Note: the PDK is modified. The flow below ran on IHP SG13G2 with a modified .lib file, in which the cells' delays, pin capacitances and power were randomly rescaled. The results are therefore not those of the original IHP SG13G2. The other PDK files (.lef, .gds, wire RC) are unchanged.

==> config.mk <==
export PLATFORM = ihp-sg13g2
export DESIGN_NAME = seq_divider
export DESIGN_NICKNAME = d
export VERILOG_FILES = /design/src/rtl/calc_pkg.sv /design/src/rtl/div_trial_sub.sv /design/src/rtl/seq_divider.sv
export SDC_FILE = /design/constraint.sdc
export NUM_CORES = 1
export LEC_CHECK = 0
export ABC_AREA = 1
export BUFFER_PORTS_ARGS = -buffer_cell sg13g2_buf_2
export CAP_MARGIN = 5
export CELL_PAD_IN_SITES_DETAIL_PLACEMENT = 0
export CELL_PAD_IN_SITES_GLOBAL_PLACEMENT = 2
export CORE_ASPECT_RATIO = 1.4
export CORE_UTILIZATION = 41
export CTS_BUF_LIST = sg13g2_buf_8
export DETAILED_ROUTE_END_ITERATION = 6
export LIB_FILES = /design/modified/sg13g2_stdcell_typ_1p20V_25C.lib
export PLACE_DENSITY = 0.95
export SYNTH_ARGS = -nofsm -noshare
export SYNTH_HDL_FRONTEND = slang
export SYNTH_SLANG_ARGS = --single-unit
export TNS_END_PERCENT = 5
==> constraint.sdc <==
create_clock -name clk -period 2 [get_ports clk]
set_input_delay 0.4 -clock clk [delete_from_list [all_inputs] [get_ports clk]]
set_output_delay 0.4 -clock clk [all_outputs]
set_load 0.05 [all_outputs]
==> src/rtl/calc_pkg.sv <==
// Shared definitions for the simple-calculator datapath blocks.
package calc_pkg;

    // Divider control states; encoding 2'd3 is illegal and recovers to IDLE.
    typedef enum logic [1:0] {
        IDLE = 2'd0,
        CALC = 2'd1,
        FIN  = 2'd2
    } div_state_t;

    // Ceiling log2, for sizing counters from elaboration-time widths.
    function automatic int clog2(input int value);
        int result;
        result = 0;
        for (int v = value - 1; v > 0; v = v >> 1) begin
            result = result + 1;
        end
        return result;
    endfunction

endpackage

==> src/rtl/div_trial_sub.sv <==
// Combinational (n+1)-bit trial subtractor for one restoring-division step.
module div_trial_sub #(
    parameter int n = 4
) (
    input  logic [n:0]   i_partial,
    input  logic [n-1:0] i_divisor,
    output logic [n-1:0] o_difference,
    output logic         o_non_negative
);

    logic [n:0] w_diff;

    // The sign bit leaves as the flag; when non-negative the result fits in n bits.
    always_comb begin
        w_diff         = i_partial - {1'b0, i_divisor};
        o_difference   = w_diff[n-1:0];
        o_non_negative = ~w_diff[n];
    end

endmodule

==> src/rtl/seq_divider.sv <==
// Unsigned n-bit sequential restoring divider, one quotient bit per clock.
module seq_divider
    import calc_pkg::*;
#(
    parameter int n = 4
) (
    input  logic         clk,
    input  logic         reset_n,
    input  logic         start,
    input  logic [n-1:0] dividend,
    input  logic [n-1:0] divisor,
    output logic         busy,
    output logic         done,
    output logic [n-1:0] quotient,
    output logic [n-1:0] remainder,
    output logic         div_by_zero
);

    localparam int CntW = clog2(n) + 1;

    div_state_t     r_state, w_state_next;
    // Working remainder: its top bit is always zero between steps, so only n bits are kept.
    logic [n-1:0]   r_rem, w_rem_next;
    // Working quotient; also holds the captured dividend for a zero divisor.
    logic [n-1:0]   r_q, w_q_next;
    logic [n-1:0]   r_dvs, w_dvs_next;
    logic [CntW-1:0] r_cnt, w_cnt_next;
    logic           r_dbz_pend, w_dbz_pend_next;
    logic           r_busy, w_busy_next;
    logic           r_done, w_done_next;
    logic [n-1:0]   r_quot, w_quot_next;
    logic [n-1:0]   r_remo, w_remo_next;
    logic           r_dbz, w_dbz_next;

    logic [n:0]     w_partial;
    logic [n-1:0]   w_diff;
    logic           w_non_neg;

    assign w_partial = {r_rem, r_q[n-1]};

    div_trial_sub #(
        .n(n)
    ) u_trial (
        .i_partial      (w_partial),
        .i_divisor      (r_dvs),
        .o_difference   (w_diff),
        .o_non_negative (w_non_neg)
    );

    // State and datapath registers with synchronous active-low reset.
    always_ff @(posedge clk) begin
        if (!reset_n) begin
            r_state    <= IDLE;
            r_rem      <= '0;
            r_q        <= '0;
            r_dvs      <= '0;
            r_cnt      <= '0;
            r_dbz_pend <= 1'b0;
            r_busy     <= 1'b0;
            r_done     <= 1'b0;
            r_quot     <= '0;
            r_remo     <= '0;
            r_dbz      <= 1'b0;
        end else begin
            r_state    <= w_state_next;
            r_rem      <= w_rem_next;
            r_q        <= w_q_next;
            r_dvs      <= w_dvs_next;
            r_cnt      <= w_cnt_next;
            r_dbz_pend <= w_dbz_pend_next;
            r_busy     <= w_busy_next;
            r_done     <= w_done_next;
            r_quot     <= w_quot_next;
            r_remo     <= w_remo_next;
            r_dbz      <= w_dbz_next;
        end
    end

    // Next-state, restoring step and result capture.
    always_comb begin
        w_state_next    = r_state;
        w_rem_next      = r_rem;
        w_q_next        = r_q;
        w_dvs_next      = r_dvs;
        w_cnt_next      = r_cnt;
        w_dbz_pend_next = r_dbz_pend;
        w_busy_next     = r_busy;
        w_done_next     = 1'b0;
        w_quot_next     = r_quot;
        w_remo_next     = r_remo;
        w_dbz_next      = r_dbz;

        case (r_state)
            IDLE: begin
                if (start) begin
                    w_q_next    = dividend;
                    w_dvs_next  = divisor;
                    w_rem_next  = '0;
                    w_cnt_next  = '0;
                    w_busy_next = 1'b1;
                    if (divisor == '0) begin
                        w_dbz_pend_next = 1'b1;
                        w_state_next    = FIN;
                    end else begin
                        w_dbz_pend_next = 1'b0;
                        w_state_next    = CALC;
                    end
                end
            end
            CALC: begin
                if (w_non_neg) begin
                    w_rem_next = w_diff;
                    w_q_next   = {r_q[n-2:0], 1'b1};
                end else begin
                    w_rem_next = w_partial[n-1:0];
                    w_q_next   = {r_q[n-2:0], 1'b0};
                end
                w_cnt_next = r_cnt + CntW'(1);
                if (r_cnt == CntW'(n - 1)) begin
                    w_state_next = FIN;
                end
            end
            FIN: begin
                if (r_dbz_pend) begin
                    w_quot_next = '1;
                    w_remo_next = r_q;
                end else begin
                    w_quot_next = r_q;
                    w_remo_next = r_rem;
                end
                w_dbz_next   = r_dbz_pend;
                w_done_next  = 1'b1;
                w_busy_next  = 1'b0;
                w_state_next = IDLE;
            end
            default: begin
                w_busy_next  = 1'b0;
                w_state_next = IDLE;
            end
        endcase
    end

    assign busy        = r_busy;
    assign done        = r_done;
    assign quotient    = r_quot;
    assign remainder   = r_remo;
    assign div_by_zero = r_dbz;

endmodule

==> ihp-sg13g2_excerpts/config.mk <==
# Some lines of ihp-sg13g2/config.mk
# The design's config.mk overrides what is set with ?=.
export DONT_USE_CELLS += \
sg13g2_lgcp_1 \
sg13g2_sighold \
sg13g2_slgcp_1 \
sg13g2_dfrbp_2
export MIN_ROUTING_LAYER    ?= Metal2
export MAX_ROUTING_LAYER    ?= Metal5
==> ihp-sg13g2_excerpts/tech.lef <==
# Some lines of ihp-sg13g2/lef/sg13g2_tech.lef
LAYER Metal2
  TYPE ROUTING ;
  DIRECTION VERTICAL ;
  PITCH 0.48 ;
  WIDTH 0.20 ;
END Metal2
LAYER Metal3
  TYPE ROUTING ;
  DIRECTION HORIZONTAL ;
  PITCH 0.42 ;
  WIDTH 0.20 ;
END Metal3
LAYER Metal4
  TYPE ROUTING ;
  DIRECTION VERTICAL ;
  PITCH 0.48 ;
  WIDTH 0.20 ;
END Metal4
LAYER Metal5
  TYPE ROUTING ;
  DIRECTION HORIZONTAL ;
  PITCH 0.42 ;
  WIDTH 0.20 ;
END Metal5
# Some lines of ihp-sg13g2/lef/sg13g2_stdcell.lef
SITE CoreSite
  CLASS CORE ;
  SIZE 0.48 BY 3.78 ;
END CoreSite
==> ihp-sg13g2_excerpts/setRC.tcl <==
# Some lines of ihp-sg13g2/setRC.tcl
# Resistance in kohm and capacitance in pF, per um of wire. Final timing uses extracted values instead.
set_layer_rc -layer Metal2 -resistance 2.53519E-03 -capacitance 1.69121E-04
set_layer_rc -layer Metal3 -resistance 1.54329E-03 -capacitance 1.82832E-04
set_layer_rc -layer Metal4 -resistance 6.31424E-04 -capacitance 1.66454E-04
set_layer_rc -layer Metal5 -resistance 6.84051E-04 -capacitance 8.57431E-05
set_wire_rc -signal -resistance 2.07259E-03 -capacitance 1.73072E-04
set_wire_rc -clock -resistance 2.48603E-03 -capacitance 1.44812E-04
==> ihp-sg13g2_excerpts/modified/cells.lib <==
/* Modified .lib (not the original IHP SG13G2 values) */
/* Excerpt of the modified library that the flow read. Cells: for some kinds of gate, the type with
   the most instances after synthesis of run 1. Some cells of the worst setup path after synthesis
   of run 1 are included. Some of that path's arcs have their delay table, with only the index
   points near the path's slews and loads. The other tables are samples, cut to their first index
   points. Other cells, attributes and tables are omitted. */
/* /design/modified/sg13g2_stdcell_typ_1p20V_25C.lib (modified) */
library (sg13g2_stdcell_typ_1p20V_25C) {
  delay_model : table_lookup;
  capacitive_load_unit (1,pf);
  leakage_power_unit : "1pW";
  time_unit : "1ns";
  voltage_unit : "1V";
  nom_voltage : 1.2;
  power_lut_template (POWER_7x7ds1) {
    variable_1 : input_transition_time;
    variable_2 : total_output_net_capacitance;
  }
  lu_table_template (TIMING_DELAY_7x7ds1) {
    variable_1 : input_net_transition;
    variable_2 : total_output_net_capacitance;
  }
  power_lut_template (passive_POWER_7x1ds1) {
    variable_1 : input_transition_time;
  }
  cell (sg13g2_a21oi_1) {
    area : 9.072;
    cell_leakage_power : 182.018;
    pin (Y) {
      direction : "output";
      function : "!((A1*A2)+B1)";
      internal_power () {
        related_pin : "B1";
        rise_power (POWER_7x7ds1) {
          index_1 ("0.0186, 0.0966");
          index_2 ("0.001, 0.0234, 0.039");
          values ( \
            "0.00171973, 0.00206285, 0.0020312", \
            "0.00167415, 0.00187201, 0.00190884" \
          );
        }
      }
    }
    pin (A1) {
      direction : "input";
      capacitance : 0.00286322;
      rise_capacitance : 0.00283662;
      fall_capacitance : 0.00288982;
    }
    pin (A2) {
      direction : "input";
      capacitance : 0.00289702;
      rise_capacitance : 0.00294103;
      fall_capacitance : 0.002853;
    }
    pin (B1) {
      direction : "input";
      capacitance : 0.00273438;
      rise_capacitance : 0.00280136;
      fall_capacitance : 0.0026674;
    }
  }
  cell (sg13g2_a21oi_2) {
    area : 14.5152;
    pin (Y) {
      direction : "output";
      function : "!((A1*A2)+B1)";
      timing () {
        related_pin : "A1";
        timing_sense : negative_unate;
        timing_type : combinational;
        cell_fall (TIMING_DELAY_7x7ds1) {
          index_1 ("0.0186, 0.0966, 0.174");
          index_2 ("0.001, 0.0468, 0.078");
          values ( \
            "0.0317632, 0.117594, 0.174086", \
            "0.056077, 0.154581, 0.211479", \
            "0.0709855, 0.18699, 0.247165" \
          );
        }
      }
    }
    pin (A1) {
      direction : "input";
      capacitance : 0.00552239;
      rise_capacitance : 0.0054702;
      fall_capacitance : 0.00557456;
    }
    pin (A2) {
      direction : "input";
      capacitance : 0.00577627;
      rise_capacitance : 0.00586279;
      fall_capacitance : 0.00568974;
    }
    pin (B1) {
      direction : "input";
      capacitance : 0.0053581;
      rise_capacitance : 0.00549257;
      fall_capacitance : 0.00522363;
    }
  }
  cell (sg13g2_buf_1) {
    area : 7.2576;
    cell_leakage_power : 136.793;
    pin (X) {
      direction : "output";
      function : "A";
      timing () {
        related_pin : "A";
        timing_sense : positive_unate;
        timing_type : combinational;
        cell_rise (TIMING_DELAY_7x7ds1) {
          index_1 ("0.0186, 0.0966, 0.174");
          index_2 ("0.001, 0.0234, 0.039");
          values ( \
            "0.0790244, 0.183351, 0.252637", \
            "0.131929, 0.237273, 0.306671", \
            "0.165023, 0.271539, 0.340805" \
          );
        }
      }
    }
    pin (A) {
      direction : "input";
      capacitance : 0.00230866;
      rise_capacitance : 0.00233858;
      fall_capacitance : 0.00227873;
    }
  }
  cell (sg13g2_dfrbpq_1) {
    area : 48.9888;
    cell_leakage_power : 1092.5;
    pin (Q) {
      direction : "output";
      function : "IQ";
      timing () {
        related_pin : "CLK";
        timing_sense : non_unate;
        timing_type : rising_edge;
        cell_rise (TIMING_DELAY_7x7ds1) {
          index_1 ("0.0186, 0.0966, 0.174");
          index_2 ("0.001, 0.0234");
          values ( \
            "0.250099, 0.35449", \
            "0.310213, 0.415523", \
            "0.351283, 0.4564" \
          );
        }
      }
    }
    pin (CLK) {
      direction : "input";
      capacitance : 0.00249271;
      rise_capacitance : 0.00267242;
      fall_capacitance : 0.00228306;
      internal_power () {
        rise_power (passive_POWER_7x1ds1) {
          index_1 ("0.0186, 0.0966, 0.174");
          values ( \
            "0.00938978, 0.00906142, 0.00908386" \
          );
        }
      }
    }
    pin (D) {
      direction : "input";
      capacitance : 0.00127766;
      rise_capacitance : 0.00126858;
      fall_capacitance : 0.00128675;
    }
    pin (RESET_B) {
      direction : "input";
      capacitance : 0.00457799;
      rise_capacitance : 0.00458693;
      fall_capacitance : 0.00457054;
    }
    ff (IQ,IQN) {
      clear : "RESET_B'";
      clocked_on : "CLK";
      next_state : "D";
    }
  }
  cell (sg13g2_inv_1) {
    area : 5.4432;
    cell_leakage_power : 133.567;
    pin (Y) {
      direction : "output";
      function : "!(A)";
    }
    pin (A) {
      direction : "input";
      capacitance : 0.00220794;
      rise_capacitance : 0.00224778;
      fall_capacitance : 0.0021681;
    }
  }
  cell (sg13g2_inv_4) {
    area : 10.8864;
    pin (Y) {
      direction : "output";
      function : "!(A)";
      timing () {
        related_pin : "A";
        timing_sense : negative_unate;
        timing_type : combinational;
        cell_fall (TIMING_DELAY_7x7ds1) {
          index_1 ("0.0186, 0.0966, 0.174, 0.3294");
          index_2 ("0.001, 0.0936");
          values ( \
            "0.0248848, 0.110335", \
            "0.0489299, 0.180046", \
            "0.0610989, 0.231989", \
            "0.0762778, 0.309756" \
          );
        }
      }
    }
    pin (A) {
      direction : "input";
      capacitance : 0.00864025;
      rise_capacitance : 0.00879517;
      fall_capacitance : 0.00848525;
    }
  }
  cell (sg13g2_nand2_1) {
    area : 7.2576;
    cell_leakage_power : 94.2449;
    pin (Y) {
      direction : "output";
      function : "!(A*B)";
    }
    pin (A) {
      direction : "input";
      capacitance : 0.00251076;
      rise_capacitance : 0.00254705;
      fall_capacitance : 0.00247447;
    }
    pin (B) {
      direction : "input";
      capacitance : 0.00259096;
      rise_capacitance : 0.00269355;
      fall_capacitance : 0.00248837;
    }
  }
  cell (sg13g2_nand2_2) {
    area : 10.8864;
    pin (Y) {
      direction : "output";
      function : "!(A*B)";
      timing () {
        related_pin : "A";
        timing_sense : negative_unate;
        timing_type : combinational;
        cell_fall (TIMING_DELAY_7x7ds1) {
          index_1 ("0.0966, 0.174");
          index_2 ("0.001, 0.0468, 0.078");
          values ( \
            "0.0613169, 0.214055, 0.298861", \
            "0.0761788, 0.259362, 0.34937" \
          );
        }
      }
    }
    pin (A) {
      direction : "input";
      capacitance : 0.00486471;
      rise_capacitance : 0.00494527;
      fall_capacitance : 0.00478416;
    }
    pin (B) {
      direction : "input";
      capacitance : 0.00497042;
      rise_capacitance : 0.00517851;
      fall_capacitance : 0.00476234;
    }
  }
  cell (sg13g2_nor2b_1) {
    area : 9.072;
    cell_leakage_power : 221.439;
    pin (Y) {
      direction : "output";
      function : "!(A+!B_N)";
      timing () {
        related_pin : "A";
        timing_sense : negative_unate;
        timing_type : combinational;
        cell_rise (TIMING_DELAY_7x7ds1) {
          index_1 ("0.0186, 0.0966, 0.174");
          index_2 ("0.001, 0.0234");
          values ( \
            "0.0483911, 0.230281", \
            "0.0798081, 0.278603", \
            "0.0967443, 0.324419" \
          );
        }
      }
    }
    pin (A) {
      direction : "input";
      capacitance : 0.00330353;
      rise_capacitance : 0.00338704;
      fall_capacitance : 0.00322003;
    }
    pin (B_N) {
      direction : "input";
      capacitance : 0.0025605;
      rise_capacitance : 0.00259463;
      fall_capacitance : 0.00252639;
    }
  }
  cell (sg13g2_o21ai_1) {
    area : 9.072;
    cell_leakage_power : 143.103;
    pin (Y) {
      direction : "output";
      function : "!((A1+A2)*B1)";
      timing () {
        related_pin : "A2";
        timing_sense : negative_unate;
        timing_type : combinational;
        cell_rise (TIMING_DELAY_7x7ds1) {
          index_1 ("0.0186, 0.0966");
          index_2 ("0.001, 0.0234, 0.039");
          values ( \
            "0.0555596, 0.205546, 0.307549", \
            "0.0835025, 0.239392, 0.34173" \
          );
        }
      }
      internal_power () {
        related_pin : "B1";
        rise_power (POWER_7x7ds1) {
          index_1 ("0.0186, 0.0966, 0.174");
          index_2 ("0.001, 0.0234");
          values ( \
            "0.0019678, 0.00256453", \
            "0.00178959, 0.00229028", \
            "0.00196188, 0.0021222" \
          );
        }
      }
    }
    pin (A1) {
      direction : "input";
      capacitance : 0.00364127;
      rise_capacitance : 0.00374131;
      fall_capacitance : 0.00354123;
    }
    pin (A2) {
      direction : "input";
      capacitance : 0.00360785;
      rise_capacitance : 0.00380974;
      fall_capacitance : 0.00340595;
    }
    pin (B1) {
      direction : "input";
      capacitance : 0.0034664;
      rise_capacitance : 0.00356359;
      fall_capacitance : 0.00336921;
    }
  }
  cell (sg13g2_tiehi) {
    area : 7.2576;
    cell_leakage_power : 88.2605;
    pin (L_HI) {
      direction : "output";
      function : "1";
    }
  }
  cell (sg13g2_xnor2_1) {
    area : 14.5152;
    cell_leakage_power : 346.685;
    pin (Y) {
      direction : "output";
      function : "!(A^B)";
      timing () {
        related_pin : "B";
        timing_sense : non_unate;
        timing_type : combinational;
        cell_rise (TIMING_DELAY_7x7ds1) {
          index_1 ("0.0186, 0.0966");
          index_2 ("0.001, 0.0234");
          values ( \
            "0.0452544, 0.173002", \
            "0.0724215, 0.207574" \
          );
        }
      }
    }
    pin (A) {
      direction : "input";
      capacitance : 0.00640884;
      rise_capacitance : 0.00644668;
      fall_capacitance : 0.006371;
    }
    pin (B) {
      direction : "input";
      capacitance : 0.00580067;
      rise_capacitance : 0.00582496;
      fall_capacitance : 0.00577639;
    }
  }
}
Results with the modified .lib:
# Cells and area after synthesis of run 1, for the excerpt's cell types
# cell_type n area_um2
set synth_cells_by_type {}
lappend synth_cells_by_type {a21oi_1 37 335.7}
lappend synth_cells_by_type {dfrbpq_1 29 1420.7}
lappend synth_cells_by_type {o21ai_1 23 208.7}
lappend synth_cells_by_type {nand2_1 23 166.9}
lappend synth_cells_by_type {inv_1 13 70.8}
lappend synth_cells_by_type {nor2b_1 9 81.6}
lappend synth_cells_by_type {buf_1 5 36.3}
lappend synth_cells_by_type {xnor2_1 3 43.5}
lappend synth_cells_by_type {nand2_2 3 32.7}
lappend synth_cells_by_type {a21oi_2 2 29.0}
lappend synth_cells_by_type {inv_4 2 21.8}
lappend synth_cells_by_type {tiehi 1 7.3}
lappend synth_cells_by_type {{other types (8)} 19 174.2}
lappend synth_cells_by_type {total 169 2629.1}

# Worst setup path after synthesis of run 1, arc by arc
# No wires, ideal clock.
dict set report synth_path_start {
  path_type {register -> register}
  launch_clock_arrival_ns 0.0000
}
# cell_type arc edge_in_out input_slew_ns output_load_pF arc_delay_ns
set synth_arcs {}
lappend synth_arcs {dfrbpq_1 {CLK -> Q} {rise -> rise} 0.0000 0.0220 0.3334}
lappend synth_arcs {inv_4 {A -> Y} {rise -> fall} 0.1564 0.0076 0.0699}
lappend synth_arcs {nand2_2 {A -> Y} {fall -> rise} 0.0504 0.0119 0.0581}
lappend synth_arcs {a21oi_2 {A1 -> Y} {rise -> fall} 0.0610 0.0098 0.0627}
lappend synth_arcs {o21ai_1 {A2 -> Y} {fall -> rise} 0.0480 0.0114 0.1369}
lappend synth_arcs {a21oi_2 {A1 -> Y} {rise -> fall} 0.1421 0.0058 0.0762}
lappend synth_arcs {xnor2_1 {B -> Y} {fall -> rise} 0.0506 0.0134 0.1289}
lappend synth_arcs {nand2_2 {A -> Y} {rise -> fall} 0.1370 0.0122 0.1105}
lappend synth_arcs {nor2b_1 {A -> Y} {fall -> rise} 0.0904 0.0028 0.0932}
lappend synth_arcs {a21oi_1 {B1 -> Y} {rise -> fall} 0.0771 0.0029 0.0392}
lappend synth_arcs {a21oi_1 {A1 -> Y} {fall -> rise} 0.0499 0.0013 0.0518}
dict set report synth_capture {
  arrival_ns 1.1608
  required_time_ns 1.7979
  path_slack_ns 0.6372
}

Results with the modified .lib:
==> results of run 1 <==
final cells by class:
type	instances	area, um^2
fillers	362	2820
flip-flops and latches	29	1420
multi-input cells	117	1060
repair buffers	29	249
clock buffers	9	212
tie cells	29	210
inverters	17	107
clock inverters	3	16.3
routing by layer:
layer,global-route usage,vias up,share of wire
Metal1,-,684,-
Metal2,0.145,546,0.59
Metal3,0.0742,19,0.40
Metal4,0,0,0.017
Metal5,0,-,0
logic make-up after synthesis:
| group | after synthesis |
|---|---|
| compound gates | 63 |
| simple gates | 50 |
| other cells | 1 |
| buf+inv | 22 |
| flops | 29 |
| xor+xnor | 4 |
per-stage QoR:
stage	setup slack (ps)	instances
CTS	470	233
global route	312	233
detailed placement	415	221
finish	467	233
floorplan	637	197
global placement	430	221
cell usage after synthesis, drive strengths merged:
cell type  number
a21oi          39
dfrbpq         29
nand2          26
o21ai          23
inv            17
nor2           11
nor2b           9
buf             5
xnor2           3
nand3           2
a21o            1
nand2b          1
nor4            1
tiehi           1
xor2            1
power by group:
part / internal, mW / switching (mW)
registers: 0.708 / 0.0192
logic: 0.0606 / 0.103
clock network: 0.328 / 0.163
total: 1.10 / 0.284
sequential cells by signal, indices dropped and copies added, names as in the netlist:
register	flops
busy	1
div_by_zero	1
r_dbz_pend	1
quotient	4
r_cnt	3
r_q	4
r_rem	4
remainder	4
r_state	2
r_dvs	4
done	1
worst reg2reg max path, stage by stage, from the launching register on:
cell      delay, ps
dfrbpq_1        360
inv_4            80
nor2_2           90
a21oi_2          50
o21ai_1         160
a21oi_2          80
xnor2_1         160
nand2_2         140
nor2b_1         120
a21oi_1          50
a21oi_1          60
final timing paths:
| check | from | slack, ps | end | cells past startpoint |
|---|---|---|---|---|
| setup / recovery | r_rem[0] | 470 | r_rem[1] | 10 |
| hold / removal | divisor[3] | 350 | r_dvs[3] | 3 |
| setup reg to reg | r_rem[0] | 470 | r_rem[1] | 10 |
| hold reg to reg | quotient[3] | 440 | quotient[3] | 2 |
==> results_dict.tcl, run 1 <==
set metrics [dict create \
    power.density_nw_per_um2 422 \
    crit_arrival_ps 1620 \
    clk_pin_slew_ps 40 \
    clockBufferDepth 2 \
    drtPass1Iterations 4 \
    layout-drive-gt1-share 0.185 \
    grt_max_degree 9 \
    syn-instance-count 169 \
    fin_setup_tns_ps 0 \
    layout.cells.most_common_list "a21oi_1 (37), dfrbpq_1 (29), tiehi (29)" \
    area_growth_pct 24.5 \
    metal4_length_um 77 \
    crit_type "reg2reg" \
    drc_errors 0 \
    die_x_um 103 \
    cts_root_buf "buf_8" \
    critPathMaxFanout 4 \
    synth_comb_area_leader "compound AO/OA/AOI/OAI gates" \
    fin_nets 243 \
    min_path_type "in2reg" \
    clock_skew_ps 3.14 \
    num_rows 24 \
    num_antenna_cells 0 \
    hold_viol 0 \
    ir_drop_mv 1.79 \
    yosysWarnings 1 \
    postCtsSetupBuffers 0 \
    antenna_left 0 \
    report.final.slew_viol_count 0 \
    slew_headroom 0.850 \
    core_area_um2 6100 \
    cts_resized 0 \
    synth_top_cell_by_area "dfrbpq_1" \
    ys_seq_area_frac 0.540 \
    setup_viol 0 \
    viasPerCell 5.36 \
    run_status "completed" \
    drv_fanout 0 \
    gp_congestion 0.467 \
    die_area_um2 13300 \
    period_share 0.766 \
    critPathLaunchType "flop" \
    worst-path-buf-inv 1 \
    wl_per_cell_um 19.9 \
    grt_pass1_vias 1279 \
    wl_metal2_um 2720 \
    die_h_um 130 \
    synth-simple-area-share 0.157 \
    max-cap-violations 0 \
    ios 22 \
    cp_top_family "compound AO/OA/AOI/OAI gates" \
    totalWireLength_um 4630 \
    grt-ovfl-total 0 \
    leakage_nw 293 \
    slowest_delay_ps 360 \
    final_common_cell "a21oi_1" \
    tightestPinTransition_ps 375 \
    grt_usage 0.0524 \
    cts_tree "done" \
    taps 0 \
    fin_area_um2 3270 \
    hold_ws_ps 350 \
    cts.sinks 29 \
    grt_pass1_wl_um 7600 \
    cpMaxStageDelayCell "dfrbpq_1" \
    drt_iter0_drc 71 \
    ys_ff_latch 29 \
    syn-cell-area_um2 2630 \
    start_util 0.431 \
    synth_top_area_share 0.540 \
    fin_util 0.537 \
    cts_hold_buffers 0 \
    cts_max_level 3 \
    synth_area_leaders "dfrbpq_1 (54%), a21oi_1 (13%), o21ai_1 (7.9%)" \
    vias 1249 \
    port_buffers 21 \
    synth_compound_area_frac 0.223 \
    synth_cell_types 20 \
    place_area_um2 3040 \
    muxShareOfSynthArea 0 \
    endpoint_kind "flop" \
    wl_metal3_um 1830 \
    max_freq_mhz 652 \
    fin_crit_ps 1530 \
    antenna_found_initial 0 \
    insertion_delay_ps 290 \
    fin_total_pwr_mw 1.38 \
    rsz0062_at_grt "false" \
    place_hpwl_um 3720 \
    synthXorXnorAreaFrac 0.0221 \
    cts_buffers 9 \
    syn_avg_cell_area_um2 15.6 \
    crit_chain "inv_4 > nor2_2 > a21oi_2 > o21ai_1 > a21oi_2 > xnor2_1 > nand2_2 > nor2b_1 > a21oi_1 > a21oi_1" \
    cp.required_ps 2090 \
]
(Power assumes the default switching activity.)
==> inputs of run 2 (changes only) <==
--- a/config.mk
+++ b/config.mk
@@ -11,11 +11,11 @@
 export CELL_PAD_IN_SITES_DETAIL_PLACEMENT = 0
 export CELL_PAD_IN_SITES_GLOBAL_PLACEMENT = 2
 export CORE_ASPECT_RATIO = 1.4
-export CORE_UTILIZATION = 41
+export CORE_UTILIZATION = 34
 export CTS_BUF_LIST = sg13g2_buf_8
 export DETAILED_ROUTE_END_ITERATION = 6
 export LIB_FILES = /design/modified/sg13g2_stdcell_typ_1p20V_25C.lib
-export PLACE_DENSITY = 0.95
+export PLACE_DENSITY = 0.86
 export SYNTH_ARGS = -nofsm -noshare
 export SYNTH_HDL_FRONTEND = slang
 export SYNTH_SLANG_ARGS = --single-unit
==> constraint.sdc (replaced) <==
create_clock -name clk -period 1.4 [get_ports clk]
set_input_delay 0.28 -clock clk [delete_from_list [all_inputs] [get_ports clk]]
set_output_delay 0.28 -clock clk [all_outputs]
set_load 0.05 [all_outputs]
Results with the modified .lib:
==> results_dict.tcl, run 2 (synthesis gave the netlist of run 1 again) <==
set metrics [dict create \
    fin_setup_tns_ps -5.68 \
    port_buffers 21 \
    crit_type "reg2reg" \
    num_rows 27 \
    drc_errors 0 \
    slowest_delay_ps 320 \
    fin_ws_ps -3.84 \
    worst-path-buf-inv 1 \
    max_freq_mhz 712 \
    run_status "complete, but fails checks" \
    clockBufferDepth 2 \
    clock_skew_ps 4.67 \
    wl_per_cell_um 18.6 \
    leakage_nw 414 \
    critPathLaunchType "flop" \
    dp.cells 237 \
    drtPass1Iterations 4 \
    multi_input_area_um2 1070 \
    cts_hold_buffers 0 \
    crit_arrival_ps 1510 \
    ir_drop_mv 6.24 \
    slew_headroom 0.883 \
    period_share 1.00 \
    num_antenna_cells 0 \
    fin_cells 249 \
    pre_cts_slack_ps 2.14 \
    core_area_um2 7540 \
    antenna_left 0 \
    layout.cells.most_common_list "a21oi_1 (37), tiehi (29), dfrbpq_1 (27)" \
    power.density_nw_per_um2 582 \
    die_h_um 139 \
    regArea_um2 1420 \
    grt_pass1_vias 1316 \
    hold_ws_ps 228 \
    insertion_delay_ps 290 \
    vias 1246 \
    fin_area_um2 3440 \
    failed_checks "setup timing" \
    internal_power_mw 1.59 \
    clk_pin_slew_ps 40 \
    tightestPinTransition_ps 292 \
    die_x_um 109 \
    seqPwrFrac 0.518 \
    clkPwrFrac 0.351 \
    crit_chain "inv_4 > nor2_2 > a21oi_2 > o21ai_1 > a21oi_2 > xnor2_1 > nand2_2 > nor2b_1 > a21oi_1 > a21oi_1" \
    taps 0 \
    antenna_found_initial 0 \
    place_area_um2 3200 \
    start_util 0.348 \
    cts_max_level 3 \
    gp_congestion 0.474 \
    ios 22 \
    nFillCells 488 \
    cpMaxStageDelayCell "dfrbpq_2" \
    hold_viol 0 \
    grt-ovfl-total 0 \
    viasPerCell 5.00 \
    cts_root_buf "buf_8" \
    grt_pass1_wl_um 7720 \
    area_growth_pct 30.9 \
    swShare 0.207 \
    cp.required_ps 1500 \
    die_area_um2 15200 \
    totalWireLength_um 4640 \
    cts_buffers 9 \
    rsz0062_at_grt "true" \
    cts_tree "done" \
    min_path_type "in2reg" \
    fin_crit_ps 1400 \
    combPwrFrac 0.131 \
    report.final.slew_viol_count 0 \
    critPathMaxFanout 4 \
    fin_util 0.456 \
    place_hpwl_um 3700 \
    drt_iter0_drc 40 \
    cts.sinks 29 \
    p_sw_mw 0.414 \
    cp_top_family "simple AND/OR/NAND/NOR gates" \
    grt_max_degree 9 \
    final_common_cell "a21oi_1" \
    fin_nets 259 \
    layout-drive-gt1-share 0.205 \
    fin_total_pwr_mw 2.00 \
    setup_viol 2 \
    drv_fanout 0 \
    grt_usage 0.0480 \
    max-cap-violations 0 \
    endpoint_kind "flop" \
]
run 2: cell types whose count changed in the layout (fill, tap and decap cells not counted):
cell	delta
dfrbpq_2	+2
buf_4	+1
buf_1	+12
buf_2	+1
nor2_1	-2
dfrbpq_1	-2
buf_8	+2
nor2_2	+2
run 2: final timing paths:
kind / end / slack [ps] / startpoint / cells past startpoint
worst max register to register: r_rem[3] / -4 / r_rem[0] / 10
worst min register to register: quotient[2] / 440 / quotient[2] / 2
worst max-delay path: r_rem[3] / -4 / r_rem[0] / 10
worst min-delay path: r_dvs[3] / 230 / divisor[3] / 3
run 2: timing repair:
item / CTS / global route
endpoints found under the setup margin: 3 / 13
resized for setup: 2 / 3
pin swaps: 1 / 2
cloned: 0 / 0
setup buffers: 0 / 0
run 2: area by class of cell:
| cell class | count | share of cell area |
|---|---|---|
| Clock buffer | 9 | 0.0617 |
| Clock inverter | 3 | 0.00474 |
| Inverter | 17 | 0.0311 |
| Multi-Input combinational cell | 117 | 0.309 |
| Sequential cell | 29 | 0.414 |
| Tie cell | 29 | 0.0611 |
| Timing Repair Buffer | 45 | 0.118 |
run 2: power groups by stage:
stage | clock network, mW | registers, mW | logic [mW]
global placement | 0 | 1.05 | 0.261
floorplan | 0 | 1.07 | 0.151
CTS | 0.715 | 1.04 | 0.265
global route | 0.759 | 1.04 | 0.297
finish | 0.703 | 1.04 | 0.263
detailed placement | 0 | 1.05 | 0.262
run 2: worst min-delay path: stages:
cell and delay [ps]:
buf_2 100, inv_1 50, a21oi_1 40
run 2: routing by layer:
metal	wire length (um)	GRT usage	up-vias	part of all wire
Metal4	61	0	0	0.013
Metal1	-	-	719	-
Metal3	1790	0.0653	10	0.39
Metal5	0	0	-	0
Metal2	2790	0.137	517	0.60
==> inputs of run 3 (changes only) <==
--- a/config.mk
+++ b/config.mk
@@ -11,11 +11,11 @@
 export CELL_PAD_IN_SITES_DETAIL_PLACEMENT = 0
 export CELL_PAD_IN_SITES_GLOBAL_PLACEMENT = 2
 export CORE_ASPECT_RATIO = 1.4
-export CORE_UTILIZATION = 34
+export CORE_UTILIZATION = 38
 export CTS_BUF_LIST = sg13g2_buf_8
 export DETAILED_ROUTE_END_ITERATION = 6
 export LIB_FILES = /design/modified/sg13g2_stdcell_typ_1p20V_25C.lib
-export PLACE_DENSITY = 0.86
+export PLACE_DENSITY = 0.91
 export SYNTH_ARGS = -nofsm -noshare
 export SYNTH_HDL_FRONTEND = slang
 export SYNTH_SLANG_ARGS = --single-unit
==> constraint.sdc (replaced) <==
create_clock -name clk -period 1.45 [get_ports clk]
set_input_delay 0.29 -clock clk [delete_from_list [all_inputs] [get_ports clk]]
set_output_delay 0.29 -clock clk [all_outputs]
set_load 0.05 [all_outputs]
Results with the modified .lib:
==> results_dict.tcl, run 3 (synthesis gave the netlist of run 1 again) <==
set metrics [dict create \
    top_usage_layer "Metal2" \
    report.final.slew_viol_count 0 \
    ir_drop_mv 5.81 \
    fin_crit_ps 1440 \
    swShare 0.208 \
    cts.sinks 29 \
    r2r-start "r_rem[0]" \
    cp.required_ps 1540 \
    grt_usage 0.0514 \
    antenna_left 0 \
    antenna_found_initial 0 \
    rsz0062_at_grt "true" \
    leakage_nw 331 \
    clk_pin_slew_ps 40 \
    setup.worst_path.start "r_rem[0]" \
    layout-drive-gt1-share 0.212 \
    grt_pass1_vias 1229 \
    viasPerCell 5.27 \
    combPwrFrac 0.125 \
    die_h_um 133 \
    cts_tree "done" \
    num_antenna_cells 0 \
    dp.cells 228 \
    final_common_cell "a21oi_1" \
    crit_type "reg2reg" \
    fin_area_um2 3350 \
    hold_viol 0 \
    drtPass1Iterations 4 \
    rrSetupSlack_ps 9 \
    drv_fanout 0 \
    drc_errors 0 \
    fin_nets 251 \
    area_growth_pct 27.6 \
    layout.cells.most_common_list "a21oi_1 (37), tiehi (29), dfrbpq_1 (27)" \
    gr-usage-metal2 0.143 \
    r2r_cells 10 \
    seqPwrFrac 0.522 \
    p_sw_mw 0.399 \
    ios 22 \
    insertion_delay_ps 290 \
    power.density_nw_per_um2 573 \
    place_area_um2 3100 \
    drt_iter0_drc 93 \
    period_share 0.994 \
    grt_pass1_wl_um 7520 \
    place_hpwl_um 3810 \
    use_metal3 0.0711 \
    gp_congestion 0.473 \
    min_path_type "in2reg" \
    crit_arrival_ps 1530 \
    clock_skew_ps 5.13 \
    wl_per_cell_um 19.7 \
    taps 0 \
    tightestPinTransition_ps 298 \
    cts_hold_buffers 0 \
    port_buffers 21 \
    nFillCells 410 \
    cts_buffers 9 \
    grt.metal4_usage 0 \
    run_status "completed" \
    die_x_um 105 \
    clkPwrFrac 0.353 \
    cts_root_buf "buf_8" \
    max_freq_mhz 694 \
    fin_total_pwr_mw 1.92 \
    num_rows 25 \
    r2r_end "r_rem[2]" \
    grt_max_degree 9 \
    pre_cts_slack_ps -25.5 \
    endpoint_kind "flop" \
    grt-ovfl-total 0 \
    clockBufferDepth 2 \
    setup_viol 0 \
    fin_setup_tns_ps 0 \
    slew_headroom 0.881 \
    die_area_um2 14000 \
    hp-start "divisor[0]" \
    max-cap-violations 0 \
    cts_max_level 3 \
    core_area_um2 6580 \
    totalWireLength_um 4760 \
    vias 1270 \
    critPathLaunchType "flop" \
    fin_ws_ps 9.10 \
    internal_power_mw 1.52 \
    start_util 0.400 \
    crit_path_end "r_rem[2]" \
    fin_cells 241 \
    critPathMaxFanout 4 \
]
## run 3: per-layer routing
metal / wire [um] / part of all wire / vias up
Metal5: 0 / 0 / -
Metal4: 112 / 0.024 / 0
Metal3: 1760 / 0.37 / 32
Metal2: 2890 / 0.61 / 532
Metal1: - / - / 706
## run 3: worst min-delay path by stage
stage,to,slack [ps],cells past startpoint
3_3_place_gp,r_cnt[2],420,1
4_1_cts,r_dvs[0],220,3
6_report,r_dvs[0],240,3
3_5_place_dp,quotient[1],430,2
5_1_grt,r_dvs[0],230,3
2_1_floorplan,r_cnt[2],400,1
## run 3: power by group through the flow
stage	combinational, mW	clock [mW]	sequential, mW
floorplan	0.145	0	1.03
global placement	0.228	0	1.01
detailed placement	0.234	0	1.01
CTS	0.237	0.695	1.00
global route	0.265	0.731	1.01
finish	0.240	0.679	1.00
## run 3: what timing repair did
| item | in CTS | in global routing |
|---|---|---|
| pin swaps | 2 | 2 |
| setup endpoints to repair | 4 | 15 |
| gates resized for setup | 2 | 5 |
| gates cloned | 0 | 0 |
| setup buffers | 1 | 0 |
## run 3: worst max-delay path: stages (launching register included)
cell and delay, ps:
dfrbpq_2 310, inv_4 50, nor2_2 90, a21oi_2 50, o21ai_1 140, a21oi_2 80
xnor2_1 150, nand2_2 130, nor2b_1 120, a21oi_1 50, a21oi_1 60
## run 3: metrics by stage
step | util | hold WS, ps
2_1_floorplan | - | 396
3_3_place_gp | 0.472 | 415
3_5_place_dp | 0.472 | 425
4_1_cts | 0.508 | 223
5_1_grt | 0.510 | 229
6_report | 0.510 | 238
## run 3: layout make-up
| class | count | area [um^2] | area share |
|---|---|---|---|
| clock buffers | 9 | 212 | 0.0633 |
| clock inverters | 3 | 16.3 | 0.00487 |
| inverters | 17 | 109 | 0.0324 |
| multi-input cells | 117 | 1070 | 0.317 |
| flip-flops and latches | 29 | 1420 | 0.425 |
| tie cells | 29 | 210 | 0.0627 |
| repair buffers | 37 | 318 | 0.0946 |
